$ cat config.mk
export PLATFORM = asap7
export DESIGN_NAME = logic_wave_renderer
export DESIGN_NICKNAME = d
export VERILOG_FILES = /design/src/rtl/logic_wave_renderer.sv
export SDC_FILE = /design/constraint.sdc
export NUM_CORES = 1
export LEC_CHECK = 0
export ABC_AREA = 1
export BUFFER_PORTS_ARGS = -buffer_cell BUFx2_ASAP7_75t_R
export CAP_MARGIN = 20
export CORE_ASPECT_RATIO = 1.2
export CORE_MARGIN = 1
export CORE_UTILIZATION = 24
export CORNER = BC
export CTS_BUF_LIST = BUFx16f_ASAP7_75t_R
export DETAILED_ROUTE_END_ITERATION = 10
export GPL_TIMING_DRIVEN = 0
export MAX_ROUTING_LAYER = M5
export PLACE_DENSITY = 0.45
export SYNTH_ARGS = -nofsm -noshare
export SYNTH_HDL_FRONTEND = slang
export SYNTH_SLANG_ARGS = --single-unit
$ cat constraint.sdc
# times in ps, capacitances in fF
create_clock -name clk -period 730 [get_ports clk]
set_input_delay 146 -clock clk [delete_from_list [all_inputs] [get_ports clk]]
set_output_delay 146 -clock clk [all_outputs]
set_load 5 [all_outputs]
$ cat src/rtl/logic_wave_renderer.sv
// logic_wave_renderer
//   Captures NUM_CH probe channels into a NUM_COLS-deep sample buffer using an
//   armed, rising-edge-triggered capture FSM. It also renders that buffer as
//   square-wave traces, one 64-row horizontal band per channel, by addressing an
//   external 8x64 tile ROM that has a one-cycle registered read.
//
//   Optional build macro: FORCE_TRIG_EN adds the force_trig input. In ARMED,
//   sample_tick & force_trig then starts a capture exactly as a trigger edge does.
//
// Ports
//   clk, rst            pixel clock, asynchronous active-high reset
//   probe               channels under test (clk domain)
//   sample_tick         one-cycle sample strobe
//   arm                 pulse: restart capture (waits for trigger)
//   trig_sel            channel whose rising edge starts the capture
//   force_trig          (FORCE_TRIG_EN only) trigger without an edge
//   pixel_x/pixel_y     raster coordinates, with video_on for the visible area
//   rom_addr            {prev_sample, cur_sample, row[5:0]} to the tile ROM
//   rom_data            ROM word for the previous cycle's rom_addr
//   wave_pixel          trace pixel, 3 clocks after its pixel_x/pixel_y
//   wave_band           pixel lies inside a channel band (same timing)
//   cap_state           IDLE=0 ARMED=1 CAPTURE=2 DONE=3
//   cap_done            high while cap_state is DONE
module logic_wave_renderer #(
    parameter int NUM_CH     = 4,
    parameter int NUM_COLS   = 80,
    parameter int Y_TOP      = 64,
    parameter int BAND_PITCH = 96
) (
    input  logic                      clk,
    input  logic                      rst,
    input  logic [NUM_CH-1:0]         probe,
    input  logic                      sample_tick,
    input  logic                      arm,
    input  logic [$clog2(NUM_CH)-1:0] trig_sel,
`ifdef FORCE_TRIG_EN
    input  logic                      force_trig,
`endif
    input  logic [9:0]                pixel_x,
    input  logic [9:0]                pixel_y,
    input  logic                      video_on,
    output logic [7:0]                rom_addr,
    input  logic [7:0]                rom_data,
    output logic                      wave_pixel,
    output logic                      wave_band,
    output logic [1:0]                cap_state,
    output logic                      cap_done
);

    localparam int CW  = $clog2(NUM_COLS);
    localparam int CHW = $clog2(NUM_CH);

    typedef enum logic [1:0] {IDLE = 2'd0, ARMED = 2'd1, CAPTURE = 2'd2, DONE = 2'd3} state_t;

    state_t                          state_q, state_d;
    logic [CW-1:0]                   wr_idx_q, wr_idx_d;
    logic [NUM_CH-1:0]               prev_probe_q, prev_probe_d;
    logic [NUM_COLS-1:0][NUM_CH-1:0] buf_q, buf_d;
    logic                            cap_done_q, cap_done_d;
    logic                            trig;

    // Render pipeline: stage 1 (ROM address + bit index), stage 2 (aligned with rom_data)
    logic       prev_s1_q, prev_s1_d, cur_s1_q, cur_s1_d, inb_s1_q, inb_s1_d;
    logic [5:0] row_s1_q, row_s1_d;
    logic [2:0] bit_s1_q, bit_s1_d, bit_s2_q;
    logic       inb_s2_q;
    logic       wave_pixel_q, wave_pixel_d, wave_band_q;

    // Decode of the current raster coordinate
    logic           hit, col_ok, in_band, cur_smp, prev_smp;
    logic [CHW-1:0] ch;
    logic [5:0]     row;
    logic [6:0]     col, ci, pi;

    // ---------------- capture ----------------
    always_comb begin
        state_d      = state_q;
        wr_idx_d     = wr_idx_q;
        buf_d        = buf_q;
        prev_probe_d = sample_tick ? probe : prev_probe_q;
        trig         = 1'b0;
        // out-of-range channel selects never trigger
        if (int'(trig_sel) < NUM_CH)
            trig = sample_tick & probe[trig_sel] & ~prev_probe_q[trig_sel];
`ifdef FORCE_TRIG_EN
        trig = trig | (sample_tick & force_trig);
`endif
        if (arm) begin
            // arm wins over a same-cycle trigger or sample write; buffer is kept
            state_d  = ARMED;
            wr_idx_d = '0;
        end else begin
            case (state_q)
                IDLE: ;
                ARMED: if (trig) begin
                    buf_d[0] = probe;
                    wr_idx_d = CW'(1);
                    state_d  = CAPTURE;
                end
                CAPTURE: if (sample_tick) begin
                    buf_d[wr_idx_q] = probe;
                    wr_idx_d        = wr_idx_q + 1'b1;
                    if (wr_idx_q == CW'(NUM_COLS - 1)) state_d = DONE;
                end
                default: ;  // DONE: buffer frozen until the next arm
            endcase
        end
        cap_done_d = (state_d == DONE);
    end

    // ---------------- render decode ----------------
    always_comb begin
        hit = 1'b0;
        ch  = '0;
        row = '0;
        // bands never overlap (BAND_PITCH >= 64), so at most one matches
        for (int c = 0; c < NUM_CH; c++) begin
            if (int'(pixel_y) >= Y_TOP + c * BAND_PITCH &&
                int'(pixel_y) <  Y_TOP + c * BAND_PITCH + 64) begin
                hit = 1'b1;
                ch  = CHW'(c);
                row = 6'(int'(pixel_y) - (Y_TOP + c * BAND_PITCH));
            end
        end
        col      = pixel_x[9:3];
        col_ok   = int'(col) < NUM_COLS;
        ci       = col_ok ? col : 7'd0;
        pi       = (ci == 7'd0) ? ci : ci - 7'd1;  // column 0 has no left neighbour
        in_band  = video_on & hit & col_ok;
        cur_smp  = buf_q[ci][ch];
        prev_smp = buf_q[pi][ch];

        // outside a band the ROM address is forced to 8'h00
        prev_s1_d = in_band & prev_smp;
        cur_s1_d  = in_band & cur_smp;
        row_s1_d  = in_band ? row : 6'd0;
        bit_s1_d  = pixel_x[2:0];
        inb_s1_d  = in_band;

        wave_pixel_d = inb_s2_q & rom_data[3'd7 - bit_s2_q];
    end

    always_ff @(posedge clk or posedge rst) begin
        if (rst) begin
            state_q      <= IDLE;
            wr_idx_q     <= '0;
            prev_probe_q <= '0;
            buf_q        <= '0;
            cap_done_q   <= 1'b0;
            prev_s1_q    <= 1'b0;
            cur_s1_q     <= 1'b0;
            row_s1_q     <= '0;
            bit_s1_q     <= '0;
            inb_s1_q     <= 1'b0;
            bit_s2_q     <= '0;
            inb_s2_q     <= 1'b0;
            wave_pixel_q <= 1'b0;
            wave_band_q  <= 1'b0;
        end else begin
            state_q      <= state_d;
            wr_idx_q     <= wr_idx_d;
            prev_probe_q <= prev_probe_d;
            buf_q        <= buf_d;
            cap_done_q   <= cap_done_d;
            prev_s1_q    <= prev_s1_d;
            cur_s1_q     <= cur_s1_d;
            row_s1_q     <= row_s1_d;
            bit_s1_q     <= bit_s1_d;
            inb_s1_q     <= inb_s1_d;
            bit_s2_q     <= bit_s1_q;
            inb_s2_q     <= inb_s1_q;
            wave_pixel_q <= wave_pixel_d;
            wave_band_q  <= inb_s2_q;
        end
    end

    assign rom_addr   = {prev_s1_q, cur_s1_q, row_s1_q};
    assign wave_pixel = wave_pixel_q;
    assign wave_band  = wave_band_q;
    assign cap_state  = state_q;
    assign cap_done   = cap_done_q;

endmodule

# [Yosys cells after proc, flatten, opt, wreduce, memory -nomap -nowiden]
# Index checks and enable logic that the tools add are counted.
# Widths: inputs -> output; s select.
[classes] div_mod_pow=0 muxes=43 bitwise=9 reduce_logical=11 n_addsub=7 n_eq_ne=8 multipliers=0 shift=0 order_cmp=16
[ops] op="$bwmux 320" n=1
[ops] op="$bmux 4 s7" n=2
[ops] op="$mux 7" n=5
[ops] op="$mux 6" n=5
[ops] op="$demux 4 s7" n=1
[ops] op="$lt 7x8->1 const B" n=3
[ops] op="$ge 10x9->1 const B" n=2
[ops] op="$lt 10x8->1 const B" n=2
[ops] op="$lt 10x9->1 const B" n=2
[ops] op="$mux 4" n=5
[ops] op="$pmux 7 s2" n=1
[ops] op="$mux 2" n=6
[ops] op="$sub 6x1->6 const B" n=2
[ops] op="$sub 6x6->6 const B" n=2
[ops] op="$ge 10x7->1 const B" n=1
[ops] op="$ge 10x8->1 const B" n=1
[ops] op="$mux 1" n=10
[ops] op="$bmux 1 s2" n=4
[ops] op="$pmux 4 s2" n=1
[ops] op="$add 7x1->7 const B" n=1
[ops] op="$and 1x1->1" n=7
[ops] op="$eq 7x7->1 const B" n=1
[ops] op="$ge 7x1->1 const B" n=1
[ops] op="$logic_not 7->1" n=1
[ops] op="other kinds (17)" n=27
[word_totals] mem_bits_ro=0 n_memories=0 output_inout_bits=13 mem_bits_rw=0 inputBits=39 register_bits=352 latchBits=0 wordCells=187

# [Depth between registers and ports, before layout]
# Gate-level depths: netlist of run 1.
[logic_depth] depth_word=9 depth_mapped=18

# [Least setup slack after synthesis of run 1]
# No wires, ideal clock.
[synth_timing] path_kind="input -> register" from="input pixel_x[7]" to="register prev_s1_q" stages=17 path_buffers=3 setup_time_ps=15.1 arrival_ps=385.8 slack_ps=329.2 cell_sequence="OAI21x1 > OAI21x1 > INVx2 > NAND2x2 > OAI21x1 > BUFx3 > INVx2 > BUFx2 > BUFx3 > AO21x1 > OAI21x1 > AOI21x1 > OAI21x1 > NOR3x1 > NOR2x1 > OAI21x1 > AOI21x1"
[synth_via] elab_chain_len=9 word_cells_on_any_way=11 cone_classes="1 x add/sub; 1 x order compare; 6 x mux; 2 x bitwise; 1 x reduce/logical"
[synth_lines] item="start: declaration" line_no="39" rtl="input logic [9:0] pixel_x,"
[synth_lines] item="$lt 7x7->1" line_no="126" rtl="col_ok = int'(col) < NUM_COLS;"
[synth_lines] item="$mux 7" line_no="127" rtl="ci = col_ok ? col : 7'd0;"
[synth_lines] item="$sub 7x1->7 or $logic_not 7->1 (tied branches)" line_no="128" rtl="pi = (ci == 7'd0) ? ci : ci - 7'd1;"
[synth_lines] item="$mux 7" line_no="128"
[synth_lines] item="$bmux 4 s7" line_no="131" rtl="prev_smp = buf_q[pi][ch];"
[synth_lines] item="$mux 4 (implied by the code)" line_no="131"
[synth_lines] item="$bmux 1 s2" line_no="131"
[synth_lines] item="$mux 1 (implied by the code)" line_no="131"
[synth_lines] item="$and 1x1->1 (*)" line_no="134" rtl="prev_s1_d = in_band & prev_smp;"
[synth_lines] item="via prev_s1_d" line_no="63" rtl="logic prev_s1_q, prev_s1_d, cur_s1_q, cur_s1_d, inb_s1_q, inb_s1_d;"
[synth_lines] item="end signal: assignment" line_no="165" rtl="prev_s1_q <= prev_s1_d;"
[synth_lines] item="end: declaration" line_no="63"
# The timed path passes the listed nets; every way through them passes the cells marked *. The select of a mux whose other input is x is not followed.
# A chain may end at the register's enable or synchronous reset.

# [Final worst setup path of run 1]
[layout_timing] from="input pixel_x[8]" to="register prev_s1_q"
# The elaborated chain is that of the path after synthesis.

==> results of run 1 <==
cells in the mapped netlist (all sizes together):
| cell | n | area share |
|---|---|---|
| AO21 | 472 | 0.12 |
| NAND2 | 371 | 0.094 |
| DFFASRHQN | 352 | 0.39 |
| NOR2 | 331 | 0.084 |
| INV | 267 | 0.034 |
| OA21 | 255 | 0.075 |
| BUF | 177 | 0.038 |
| OAI21 | 157 | 0.053 |
| AOI21 | 156 | 0.053 |
| AND2 | 60 | 0.015 |
| AND3 | 57 | 0.014 |
| AO32 | 23 | 0.0078 |
| NAND3 | 21 | 0.0097 |
| AOI211 | 9 | 0.0046 |
| OA211 | 9 | 0.0030 |
| AO221 | 7 | 0.0029 |
| AND4 | 4 | 0.0012 |
| NOR3 | 3 | 0.0014 |
| XOR2 | 3 | 0.0014 |
| OR3 | 2 | 0.00051 |
| AO22 | 1 | 0.00038 |
| AOI221 | 1 | 0.00059 |
| AOI22 | 1 | 0.00042 |
| OR5 | 1 | 0.00034 |
| TIEHI | 1 | 0.00013 |
| XNOR2 | 1 | 0.00046 |
metrics by stage:
stage               total power, uW  worst slack, ps  std cells  instance area, um2   util
floorplan                       885              250       3093                 361      -
global placement               1020             46.1       3526                 376  0.263
detailed placement             1010              212       3530                 377  0.264
CTS                            1600              284       3567                 386  0.270
global route                   1640              265       3567                 386  0.270
finish                         1610              252       3567                 386  0.270
layer usage:
metal	track usage	routed length [um]
M5	0.0229	492
M3	0.243	7800
M7	-	0
M6	-	0
M4	0.0291	1470
M2	0.240	5560
worst paths after layout:
check / start / to / slack (ps) / cells after the start
min reg2reg: inb_s1_q / inb_s2_q / 31 / 1
min: inb_s1_q / inb_s2_q / 31 / 1
max in group asynchronous: rst / buf_q[286] / 469 / 4
max reg2reg: cap_state[0] / buf_q[193] / 432 / 9
min in group asynchronous: rst / buf_q[178] / 94 / 2
max: pixel_x[8] / prev_s1_q / 252 / 15
registers in the layout, indices dropped and copies added (netlist names), 2 cells and up:
| signal | count |
|---|---|
| bit_s1_q | 3 |
| bit_s2_q | 3 |
| buf_q | 320 |
| cap_state | 2 |
| prev_probe_q | 4 |
| row_s1_q | 6 |
| wr_idx_q | 7 |
report_power, final:
group | internal (uW) | leakage [uW] | total (uW) | switching [uW]
Combinational | 160 | 0.152 | 511 | 351
Sequential | 494 | 0.0392 | 501 | 7.03
Clock | 298 | 0.00830 | 600 | 302
Total | 952 | 0.200 | 1610 | 661
kinds of logic (layout without fill, tap and decap cells):
group / Yosys count / count (layout) / share of synthesized area
AO/OA/AOI/OAI: 1091 / 1091 / 0.320
AND/OR/NAND/NOR: 850 / 850 / 0.221
buffers and inverters: 444 / 535 / 0.0720
other: 1 / 352 / 0.000126
XOR/XNOR: 4 / 4 / 0.00185
flip-flops: 352 / 352 / 0.386
area by class of cell:
| class | instances | area [um2] |
|---|---|---|
| clock inverters | 14 | 1.55 |
| multi-input cells | 1945 | 188 |
| inverters | 267 | 11.8 |
| flip-flops and latches | 352 | 133 |
| fillers | 6848 | 1040 |
| plain buffers | 177 | 13.2 |
| well taps | 383 | 11.2 |
| clock buffers | 23 | 7.38 |
| repair buffers | 54 | 4.93 |
| tie cells | 352 | 15.4 |
worst max-delay path, cell delays in order:
cell and delay [ps]:
BUFx2_ASAP7_75t_R 17, OAI21x1_ASAP7_75t_R 22, BUFx3_ASAP7_75t_R 32, AND2x2_ASAP7_75t_R 21, INVx1_ASAP7_75t_R 50, OAI21x1_ASAP7_75t_R 44, INVx3_ASAP7_75t_R 34, BUFx3_ASAP7_75t_R 40
AOI21x1_ASAP7_75t_R 18, NAND2x1_ASAP7_75t_R 11, AOI21x1_ASAP7_75t_R 11, NOR2x1_ASAP7_75t_R 18, NAND3x1_ASAP7_75t_R 14, NAND2x1_ASAP7_75t_R 13, AOI21x1_ASAP7_75t_R 9
==> impl_results.rst, run 1 <==
.. list-table::
   :header-rows: 1

   * - Metric
     - Value
   * - DR DRC count
     - 0
   * - Slew Viols, Final
     - 0
   * - DIE AREA
     - 0.00160 mm2
   * - Area Growth Syn to Fin
     - 11.7%
   * - Cell Pwr Density
     - 4170 mW/mm2
   * - Die height
     - 43.6 um
   * - Critical path start-end classification
     - in2reg
   * - Via count of the first global-routing pass
     - 23300
   * - Total iterations of the first detailed-routing run
     - 4
   * - Number of sinks handled by clock tree synthesis
     - 352
   * - Netlist area before placement
     - 346 um2
   * - Most frequent cells in the layout
     - 472 x AO21x1_ASAP7_75t_R, 369 x NAND2x1_ASAP7_75t_R, 352 x DFFASRHQNx1_ASAP7_75t_R, 352 x TIEHIx1_ASAP7_75t_R, 331 x NOR2x1_ASAP7_75t_R
   * - Maximum fanout along the worst path
     - 10
   * - Post-detailed-route via-to-cell ratio
     - 8.23
   * - Maximum level of the CTS H-tree
     - 1
   * - Initial core utilization
     - 0.242
   * - Clock latency of the later-clocked register in the worst-skew pair
     - 67 ps
   * - Slew at the pin with the worst max-slew slack
     - 281 ps
   * - Overall track demand over capacity in global routing
     - 0.144
   * - Max-Slew Margin vs Limit
     - 0.123
   * - Post-synthesis instance total
     - 2742
   * - Class of the most critical hold timing path
     - reg2reg
   * - WP data required
     - 777 ps
   * - Peak clock frequency supported by timing
     - 2.09 GHz
   * - Final Cycle Share
     - 0.654
   * - Number of warnings issued by yosys
     - 1
   * - Result of the run
     - finished, final reports clean
   * - Floorplan die width
     - 36.7 um
   * - Endpoints failing hold
     - 0
   * - Via total after detailed routing
     - 29400
   * - Total half-perimeter wirelength after legalization and detailed placement
     - 10700 um
   * - Maximum capacitance violations
     - 0
   * - Count of buffers added by post-CTS timing repair for setup
     - 0
   * - Grt total ovfl
     - 0
   * - Setup repair after global routing missed its margin
     - no
   * - Lkg Pwr
     - 0.200 uW
   * - Setup total negative slack
     - 0 ps
   * - Hold Buf Count CTS
     - 0
   * - Arrival time reported for the critical path endpoint
     - 524 ps
   * - Setup-violating endpoint count in the final report
     - 0
   * - Pin count of the biggest net entering global routing
     - 93
   * - Clock transition at path regs
     - 13 ps
   * - GPL Wtd Cong
     - 0.759
   * - Wire length of the first global-routing pass
     - 19700 um
   * - Core region area
     - 0.00143 mm2
   * - Count of buffers from port buffering
     - 50
   * - Starting DRT DRC Count
     - 538
   * - Min cycle time layout
     - 478 ps
   * - Average cell area after synthesis
     - 0.126 um2
   * - CTS Root Cell
     - BUFx16f_ASAP7_75t_R
   * - Cell row count
     - 153
   * - Worst IR drop on VDD
     - 0.00224 V
   * - Number of buffers created by CTS
     - 22
   * - Startpoint kind of the worst setup timing path
     - primary input
   * - DRT antenna net count
     - 0
   * - Post-cts resize count
     - 0
   * - WL final
     - 15300 um
   * - Ports
     - 52
   * - Most frequent standard cell in the layout excluding fill and tap cells
     - AO21x1_ASAP7_75t_R
   * - Layout cell share with drive strength beyond 1
     - 0.189
   * - NumNets Final
     - 3210
   * - Total inserted antenna cells
     - 0
   * - Clock skew
     - 7.74 ps
   * - Post-synthesis sequential element count
     - 352
   * - Element type at the critical path end
     - flop
   * - Clock tree from TritonCTS
     - done
   * - Clock tree buffer depth
     - 3
   * - Register area share after synthesis
     - 0.386
   * - Routed wire length per instance
     - 4.29 um
   * - Number of unique standard cell types used by synthesis
     - 31
   * - Post-Route Hold Slack
     - 31.0 ps
Power figures use the tool's default switching activity.
==> run 2, diff against run 1 <==
- ABC_AREA: 1 -> 0
- PLACE_DENSITY: 0.45 -> 0.44
- clock period: 730 -> 460 ps (I/O delays scaled with it)
==> impl_results.rst, run 2 <==
.. list-table::
   :header-rows: 1

   * - Metric
     - Value
   * - Die height
     - 42.5 um (-2.4%)
   * - Grt total ovfl
     - 0 (unchanged)
   * - Hold Buf Count CTS
     - 0 (unchanged)
   * - Post-synthesis sequential element count
     - 352 (unchanged)
   * - Pin count of the biggest net entering global routing
     - 88 (-5.4%)
   * - Setup-violating endpoint count in the final report
     - 0 (unchanged)
   * - Flip-flop count of the largest register, all copies and words added
     - 320 (unchanged)
   * - Flip-flop cell with the highest count after synthesis
     - DFFASRHQNx1_ASAP7_75t_R
   * - Largest registers in the final layout
     - buf_q (320), wr_idx_q (7), row_s1_q (6)
   * - Max-Slew Margin vs Limit
     - 0.233 (+0.110)
   * - Lkg Pwr
     - 0.204 uW (+2.0%)
   * - Starting DRT DRC Count
     - 816 (+52%)
   * - Cell class contributing the biggest share of worst-path delay
     - compound AO/OA/AOI/OAI gates
   * - NumNets Final
     - 2916 (-9.2%)
   * - Finished Layout Cells
     - 3261 (-8.6%)
   * - Maximum capacitance violations
     - 0 (unchanged)
   * - CP cell instances
     - BUFx3 > OAI21x1 > BUFx2 > NAND2x1 > AND2x2 > AOI22x1 > BUFx2 > AO221x1 > AOI21x1 > OR4x1 > AO32x1 > OA211x2
   * - Cell repeated most along the worst path
     - BUFx2_ASAP7_75t_R
   * - Final Cycle Share
     - 0.836
   * - Setup repair after global routing missed its margin
     - no
   * - Detailed-routed wire length on M3
     - 7130 um (-8.6%)
   * - Total half-perimeter wirelength after legalization and detailed placement
     - 10400 um (-3.1%)
   * - Critical path start-end classification
     - in2reg
   * - Min cycle time layout
     - 384 ps
   * - Adder and majority gate portion of the synthesized area
     - 0 (unchanged)
   * - Count of buffers added by post-CTS timing repair for setup
     - 0 (unchanged)
   * - Ports
     - 52 (unchanged)
   * - XOR/XNOR share of the synthesized area
     - 0.00195 (+0.0000970)
   * - Most frequent cells in the layout
     - 364 x OA21x2_ASAP7_75t_R, 353 x NAND2x1_ASAP7_75t_R, 352 x DFFASRHQNx1_ASAP7_75t_R, 352 x TIEHIx1_ASAP7_75t_R, 246 x BUFx2_ASAP7_75t_R
   * - Share of the synthesized area in compound gates (AO/OA/AOI/OAI)
     - 0.308 (-0.0120)
   * - Result of the run
     - finished, final reports clean
   * - Number of warnings issued by yosys
     - 1 (unchanged)
   * - Count of buffers from port buffering
     - 43 (-14%)
   * - GPL Wtd Cong
     - 0.795 (+4.8%)
   * - WP buf/inv
     - 3 (-2)
   * - Layout cell share with drive strength beyond 1
     - 0.322 (+0.133)
   * - Number of unique standard cell types used by synthesis
     - 37 (+19%)
   * - Maximum fanout along the worst path
     - 10 (unchanged)
   * - Endpoints failing hold
     - 0 (unchanged)
   * - Area Growth Syn to Fin
     - 11.6% (about the same)
   * - Count of fill cells added during filler insertion
     - 6413 (-6.4%)
   * - DIE AREA
     - 0.00152 mm2 (-4.7%)
   * - Critical Path Slowest Stage Cell
     - BUFx2_ASAP7_75t_R
   * - Highest cell delay on the worst timing path
     - 43 ps (-7 ps)
   * - Share of the synthesized area in the top cell type
     - 0.406 (+0.0202)
   * - Post-synthesis instance total
     - 2456 (-10%)
   * - Clock skew
     - 6.47 ps (-1.26 ps)
   * - Via total after detailed routing
     - 28300 (-3.7%)
   * - Worst IR drop on VDD
     - 0.00289 V (+29%)
   * - Slew at the pin with the worst max-slew slack
     - 246 ps (-35.1 ps)
   * - Element type at the critical path end
     - flop
   * - Cell type with the largest total area after synthesis
     - DFFASRHQNx1_ASAP7_75t_R
   * - Most frequent cells after synthesis
     - 364 x OA21x2_ASAP7_75t_R, 353 x NAND2x1_ASAP7_75t_R, 352 x DFFASRHQNx1_ASAP7_75t_R, 236 x AO21x1_ASAP7_75t_R, 203 x BUFx2_ASAP7_75t_R
   * - Slew Viols, Final
     - 0 (unchanged)
   * - Netlist area before placement
     - 329 um2 (-5.0%)
   * - Register area share after synthesis
     - 0.406 (+0.0202)
   * - Post-route cell area
     - 367 um2 (-5.0%)
   * - CTS Root Cell
     - BUFx16f_ASAP7_75t_R
   * - DR DRC count
     - 0 (unchanged)
   * - Largest cells by area after synthesis
     - DFFASRHQNx1_ASAP7_75t_R 41%, OA21x2_ASAP7_75t_R 11%, NAND2x1_ASAP7_75t_R 9.4%, AO21x1_ASAP7_75t_R 6.3%, AO221x1_ASAP7_75t_R 5.1%
   * - Peak clock frequency supported by timing
     - 2.60 GHz
   * - Clock latency of the later-clocked register in the worst-skew pair
     - 63 ps (-4 ps)
   * - Cell with the most instances after synthesis
     - OA21x2_ASAP7_75t_R
   * - Combinational family with the most area after synthesis
     - compound AO/OA/AOI/OAI gates
   * - Register with the highest flop count
     - buf_q
   * - Final Util
     - 0.270 (about the same)
   * - Maximum level of the CTS H-tree
     - 1 (unchanged)
   * - Post-detailed-route via-to-cell ratio
     - 8.67 (+5.3%)
   * - Routed wire length per instance
     - 4.42 um (+2.9%)
   * - Total iterations of the first detailed-routing run
     - 7 (+3)
   * - Initial core utilization
     - 0.242 (about the same)
   * - Cell row count
     - 149 (-2.6%)
   * - Class of the most critical hold timing path
     - in2reg
   * - Placed instance count
     - 3227 (-8.6%)
   * - Clock tree buffer depth
     - 3 (unchanged)
   * - DRT antenna net count
     - 0 (unchanged)
   * - Total cell area at the placement stage
     - 359 um2 (-4.8%)
   * - Post-cts resize count
     - 0 (unchanged)
   * - Wire length of the first global-routing pass
     - 18800 um (-4.8%)
   * - Average cell area after synthesis
     - 0.134 um2 (+6.1%)
   * - Overall track demand over capacity in global routing
     - 0.142 (-0.00167)
   * - Via count of the first global-routing pass
     - 22700 (-2.8%)
   * - Routed length on M2
     - 5280 um (-4.9%)
   * - Clock tree from TritonCTS
     - done
   * - Clock transition at path regs
     - 14 ps (about the same)
   * - Routed length on M4
     - 1470 um (+0.48%)
   * - WL final
     - 14400 um (-5.9%)
   * - Number of sinks handled by clock tree synthesis
     - 352 (unchanged)
   * - Total inserted antenna cells
     - 0 (unchanged)
   * - Sequential standard cell area
     - 133 um2 (unchanged)
   * - Area of the multi-input gates
     - 171 um2 (-8.9%)
   * - Core region area
     - 0.00136 mm2 (-5.0%)
   * - Post-synthesis simple-gate area fraction
     - 0.210 (-0.0106)
   * - WP data required
     - 514 ps (-263 ps)
   * - Arrival time reported for the critical path endpoint
     - 438 ps (-86 ps)
   * - Most frequent standard cell in the layout excluding fill and tap cells
     - OA21x2_ASAP7_75t_R
   * - Async S/R FF share, synth
     - 1.00 (unchanged)
   * - Startpoint kind of the worst setup timing path
     - primary input
   * - Number of buffers created by CTS
     - 21 (-4.5%)
   * - Cell Pwr Density
     - 6870 mW/mm2 (+65%)
   * - Floorplan die width
     - 35.8 um (-2.4%)
run 2: cell types whose count changed after synthesis, sizes merged, moves of 110 or more:
cell,before,now
AO21,472,236
AOI21,156,20
NOR2,331,38
OR3,2,123
OAI21,157,38
INV,267,157
run 2: power breakdown:
group	switching, uW	leakage, uW	internal (uW)
clock	434	0.00731	426
sequential	46.3	0.0427	953
combinational	394	0.154	269
run 2: cell families (layout without fill, tap and decap cells):
group,count (synthesis),in the layout
other cells,1,352
buf+inv,390,471
xor+xnor,4,4
simple gates,777,777
compound gates,932,932
flops,352,352
run 2: area by class of cell:
cell class | count | area share
well taps | 373 | 0.0296
inverters | 157 | 0.0189
clock inverters | 13 | 0.00215
clock buffers | 21 | 0.0184
flip-flops and latches | 352 | 0.364
repair buffers | 47 | 0.0120
plain buffers | 233 | 0.0479
tie cells | 352 | 0.0420
multi-input cells | 1713 | 0.466
run 2: layer usage:
| layer | vias to the layer above | GRT usage | part of all wire |
|---|---|---|---|
| M7 | - | - | 0 |
| M1 | 9139 | - | - |
| M3 | 2088 | 0.231 | 0.49 |
| M6 | 0 | - | 0 |
| M2 | 16700 | 0.242 | 0.37 |
| M5 | 0 | 0.0250 | 0.036 |
| M4 | 323 | 0.0335 | 0.10 |
run 2: final timing paths:
kind / slack [ps] / to / depth (start not counted) / start
worst min-delay path: 29 / bit_s1_q[0] / 1 / pixel_x[0]
worst max-delay path: 76 / prev_s1_q / 12 / pixel_x[8]
worst max register to register: 152 / buf_q[98] / 8 / cap_state[0]
max in group asynchronous: 215 / buf_q[44] / 4 / rst
worst min register to register: 31 / bit_s2_q[0] / 1 / bit_s1_q[0]
min in group asynchronous: 36 / buf_q[216] / 2 / rst
run 2: stage by stage:
stage / total power, uW / setup TNS, ps / hold slack (ps) / setup WS (ps)
final: 2520 / 0 / 28.6 / 75.6
after detailed placement: 1660 / 0 / 31.3 / 33.7
after floorplan: 1510 / 0 / 30.8 / 34.4
after global placement: 1680 / -39460 / 31.3 / -151
after global routing: 2580 / 0 / 20.5 / 88.6
after CTS: 2510 / 0 / 17.2 / 103
==> run 3, diff against run 2 <==
- PLACE_DENSITY: 0.44 -> 0.45
- clock period: 460 -> 350 ps (I/O delays scaled with it)
==> impl_results.rst, run 3 (synthesis gave the netlist of run 2 again) <==
.. list-table::
   :header-rows: 1

   * - Metric
     - Value
   * - Starting DRT DRC Count
     - 805 (-1.3%)
   * - Routed wire length per instance
     - 4.36 um (-1.4%)
   * - Min cycle time layout
     - 358 ps
   * - Startpoint of the tightest hold check path
     - pixel_x[1]
   * - Count of buffers added by post-CTS timing repair for setup
     - 0 (unchanged)
   * - Hold Buf Count CTS
     - 2 (+2)
   * - Startpoint kind of the worst setup timing path
     - primary input
   * - CTS Root Cell
     - BUFx16f_ASAP7_75t_R
   * - Flip-flop count of the largest register, all copies and words added
     - 320 (unchanged)
   * - Slew at the pin with the worst max-slew slack
     - 251 ps (+5.86 ps)
   * - Highest cell delay on the worst timing path
     - 43 ps (about the same)
   * - Peak clock frequency supported by timing
     - 2.79 GHz
   * - Initial core utilization
     - 0.242 (unchanged)
   * - Layout cell share with drive strength beyond 1
     - 0.324 (+0.00197)
   * - Critical Path Slowest Stage Cell
     - BUFx2_ASAP7_75t_R
   * - Final Util
     - 0.271 (+0.000634)
   * - Clock skew
     - 9.21 ps (+2.73 ps)
   * - Grt total ovfl
     - 0 (unchanged)
   * - Element type at the critical path end
     - flop
   * - Class of the most critical hold timing path
     - in2reg
   * - Worst hold stages
     - 1 (unchanged)
   * - Maximum level of the CTS H-tree
     - 1 (unchanged)
   * - Cell row count
     - 149 (unchanged)
   * - WL final
     - 14200 um (-1.3%)
   * - Finished Layout Cells
     - 3265 (+0.12%)
   * - Final Cycle Share
     - 1.02
   * - Placed instance count
     - 3226 (-0.031%)
   * - Total power of the final layout
     - 3330 uW (+32%)
   * - WP data required
     - 394 ps (-120 ps)
   * - CP cell instances
     - BUFx3 > OAI21x1 > BUFx2 > NAND2x1 > AND2x2 > AOI22x1 > BUFx2 > OR4x1 > AND3x1 > NAND3x1 > AO32x1 > OA211x2
   * - Setup-violating endpoint count in the final report
     - 2 (+2)
   * - Setup WS post-layout
     - -7.97 ps (-83.5 ps)
   * - Core region area
     - 0.00136 mm2 (unchanged)
   * - Pin count of the biggest net entering global routing
     - 107 (+22%)
   * - Worst R2R Setup Slack
     - 34 ps (-118 ps)
   * - Count of buffers from port buffering
     - 43 (unchanged)
   * - Clock latency of the later-clocked register in the worst-skew pair
     - 66 ps (+3 ps)
   * - Cell repeated most along the worst path
     - BUFx2_ASAP7_75t_R
   * - Clock tree from TritonCTS
     - done
   * - DRT antenna net count
     - 0 (unchanged)
   * - Floorplan die width
     - 35.8 um (unchanged)
   * - Clock tree buffer depth
     - 3 (unchanged)
   * - Total half-perimeter wirelength after legalization and detailed placement
     - 10200 um (-1.1%)
   * - Maximum capacitance violations
     - 0 (unchanged)
   * - Maximum fanout along the worst path
     - 10 (unchanged)
   * - Clock transition at path regs
     - 12 ps (about the same)
   * - Failing checks
     - negative setup slack
   * - Worst R2R Start
     - cap_state[0]
   * - DIE AREA
     - 0.00152 mm2 (unchanged)
   * - Lkg Pwr
     - 0.204 uW (+0.40%)
   * - Most frequent standard cell in the layout excluding fill and tap cells
     - OA21x2_ASAP7_75t_R
   * - RR Endpoint
     - buf_q[98]
   * - NumNets Final
     - 2919 (+0.10%)
   * - Most frequent cells in the layout
     - 364 x OA21x2_ASAP7_75t_R, 353 x NAND2x1_ASAP7_75t_R, 352 x DFFASRHQNx1_ASAP7_75t_R, 352 x TIEHIx1_ASAP7_75t_R, 248 x BUFx2_ASAP7_75t_R
   * - Setup repair after global routing missed its margin
     - no
   * - Largest registers in the final layout
     - buf_q (320), wr_idx_q (7), row_s1_q (6)
   * - Launch point of the worst path
     - pixel_x[9]
   * - GPL Wtd Cong
     - 0.786 (-1.1%)
   * - Critical path start-end classification
     - in2reg
   * - Endpoints failing hold
     - 0 (unchanged)
   * - Die height
     - 42.5 um (unchanged)
   * - Count of fill cells added during filler insertion
     - 6492 (+1.2%)
   * - Register with the highest flop count
     - buf_q
   * - Max-Slew Margin vs Limit
     - 0.214 (-0.0183)
   * - Post-cts resize count
     - 0 (unchanged)
   * - DR DRC count
     - 0 (unchanged)
   * - Wire length of the first global-routing pass
     - 18700 um (-0.51%)
   * - Total iterations of the first detailed-routing run
     - 4 (-3)
   * - Worst IR drop on VDD
     - 0.00344 V (+19%)
   * - Number of sinks handled by clock tree synthesis
     - 352 (unchanged)
   * - Number of buffers created by CTS
     - 21 (unchanged)
   * - Via total after detailed routing
     - 28600 (+1.2%)
   * - Slew Viols, Final
     - 0 (unchanged)
   * - Worst r2r path cells
     - 8 (unchanged)
   * - Hold Path End
     - bit_s1_q[1]
   * - Cell Pwr Density
     - 9040 mW/mm2 (+32%)
   * - Via count of the first global-routing pass
     - 22700 (+0.26%)
   * - Ports
     - 52 (unchanged)
   * - Arrival time reported for the critical path endpoint
     - 402 ps (-37 ps)
   * - Result of the run
     - finished, violations left
   * - Post-detailed-route via-to-cell ratio
     - 8.77 (+1.1%)
   * - Area Growth Syn to Fin
     - 11.9%
   * - Overall track demand over capacity in global routing
     - 0.141 (-0.00191)
   * - Total inserted antenna cells
     - 0 (unchanged)
run 3: critical path, delay by kind of cell:
kind | cells | cell delay (ps)
compound gates | 4 | 91
simple gates | 5 | 137
buf+inv | 3 | 90
run 3: stage by stage:
stage	TNS, ps	hold WS [ps]	cell area, um2	setup slack [ps]
final	-11.1	10.1	368	-7.97
after global routing	0	6.23	368	8.48
after CTS	0	0.777	367	22.0
after detailed placement	-93.1	31.3	359	-45.7
after global placement	-17730	31.3	358	-87.1
after floorplan	0	30.8	344	16.2
run 3: final cells by class:
cell class | count | area [um2] | share of cell area
Multi-Input combinational cell | 1713 | 171 | 0.464
Tie cell | 352 | 15.4 | 0.0419
Sequential cell | 352 | 133 | 0.363
Inverter | 157 | 6.97 | 0.0189
Clock buffer | 21 | 6.74 | 0.0183
Buffer | 233 | 17.6 | 0.0478
Clock inverter | 14 | 0.919 | 0.00250
Tap cell | 373 | 10.9 | 0.0296
Timing Repair Buffer | 50 | 5.12 | 0.0139
run 3: report_power, final:
group | switching (uW) | internal (uW) | leakage (uW) | total [uW]
registers | 59.9 | 1250 | 0.0427 | 1310
clock network | 575 | 563 | 0.00742 | 1140
logic | 518 | 356 | 0.154 | 874
total | 1150 | 2170 | 0.204 | 3330
run 3: worst max-delay path by stage:
stage	to	slack [ps]	cells past startpoint
2_1_floorplan	prev_s1_q	16	13
3_3_place_gp	buf_q[52]	-87	2
3_5_place_dp	cur_s1_q	-46	11
4_1_cts	prev_s1_q	22	12
5_1_grt	prev_s1_q	8	12
6_report	prev_s1_q	-8	12
run 3: metal layers:
| layer | up-vias | GRT usage | routed length, um | part of all wire |
|---|---|---|---|---|
| M4 | 263 | 0.0245 | 1430 | 0.10 |
| M6 | 0 | - | 0 | 0 |
| M3 | 2256 | 0.232 | 7150 | 0.50 |
| M5 | 0 | 0.0158 | 324 | 0.023 |
| M2 | 17000 | 0.250 | 5320 | 0.37 |
| M7 | - | - | 0 | 0 |
| M1 | 9146 | - | - | - |
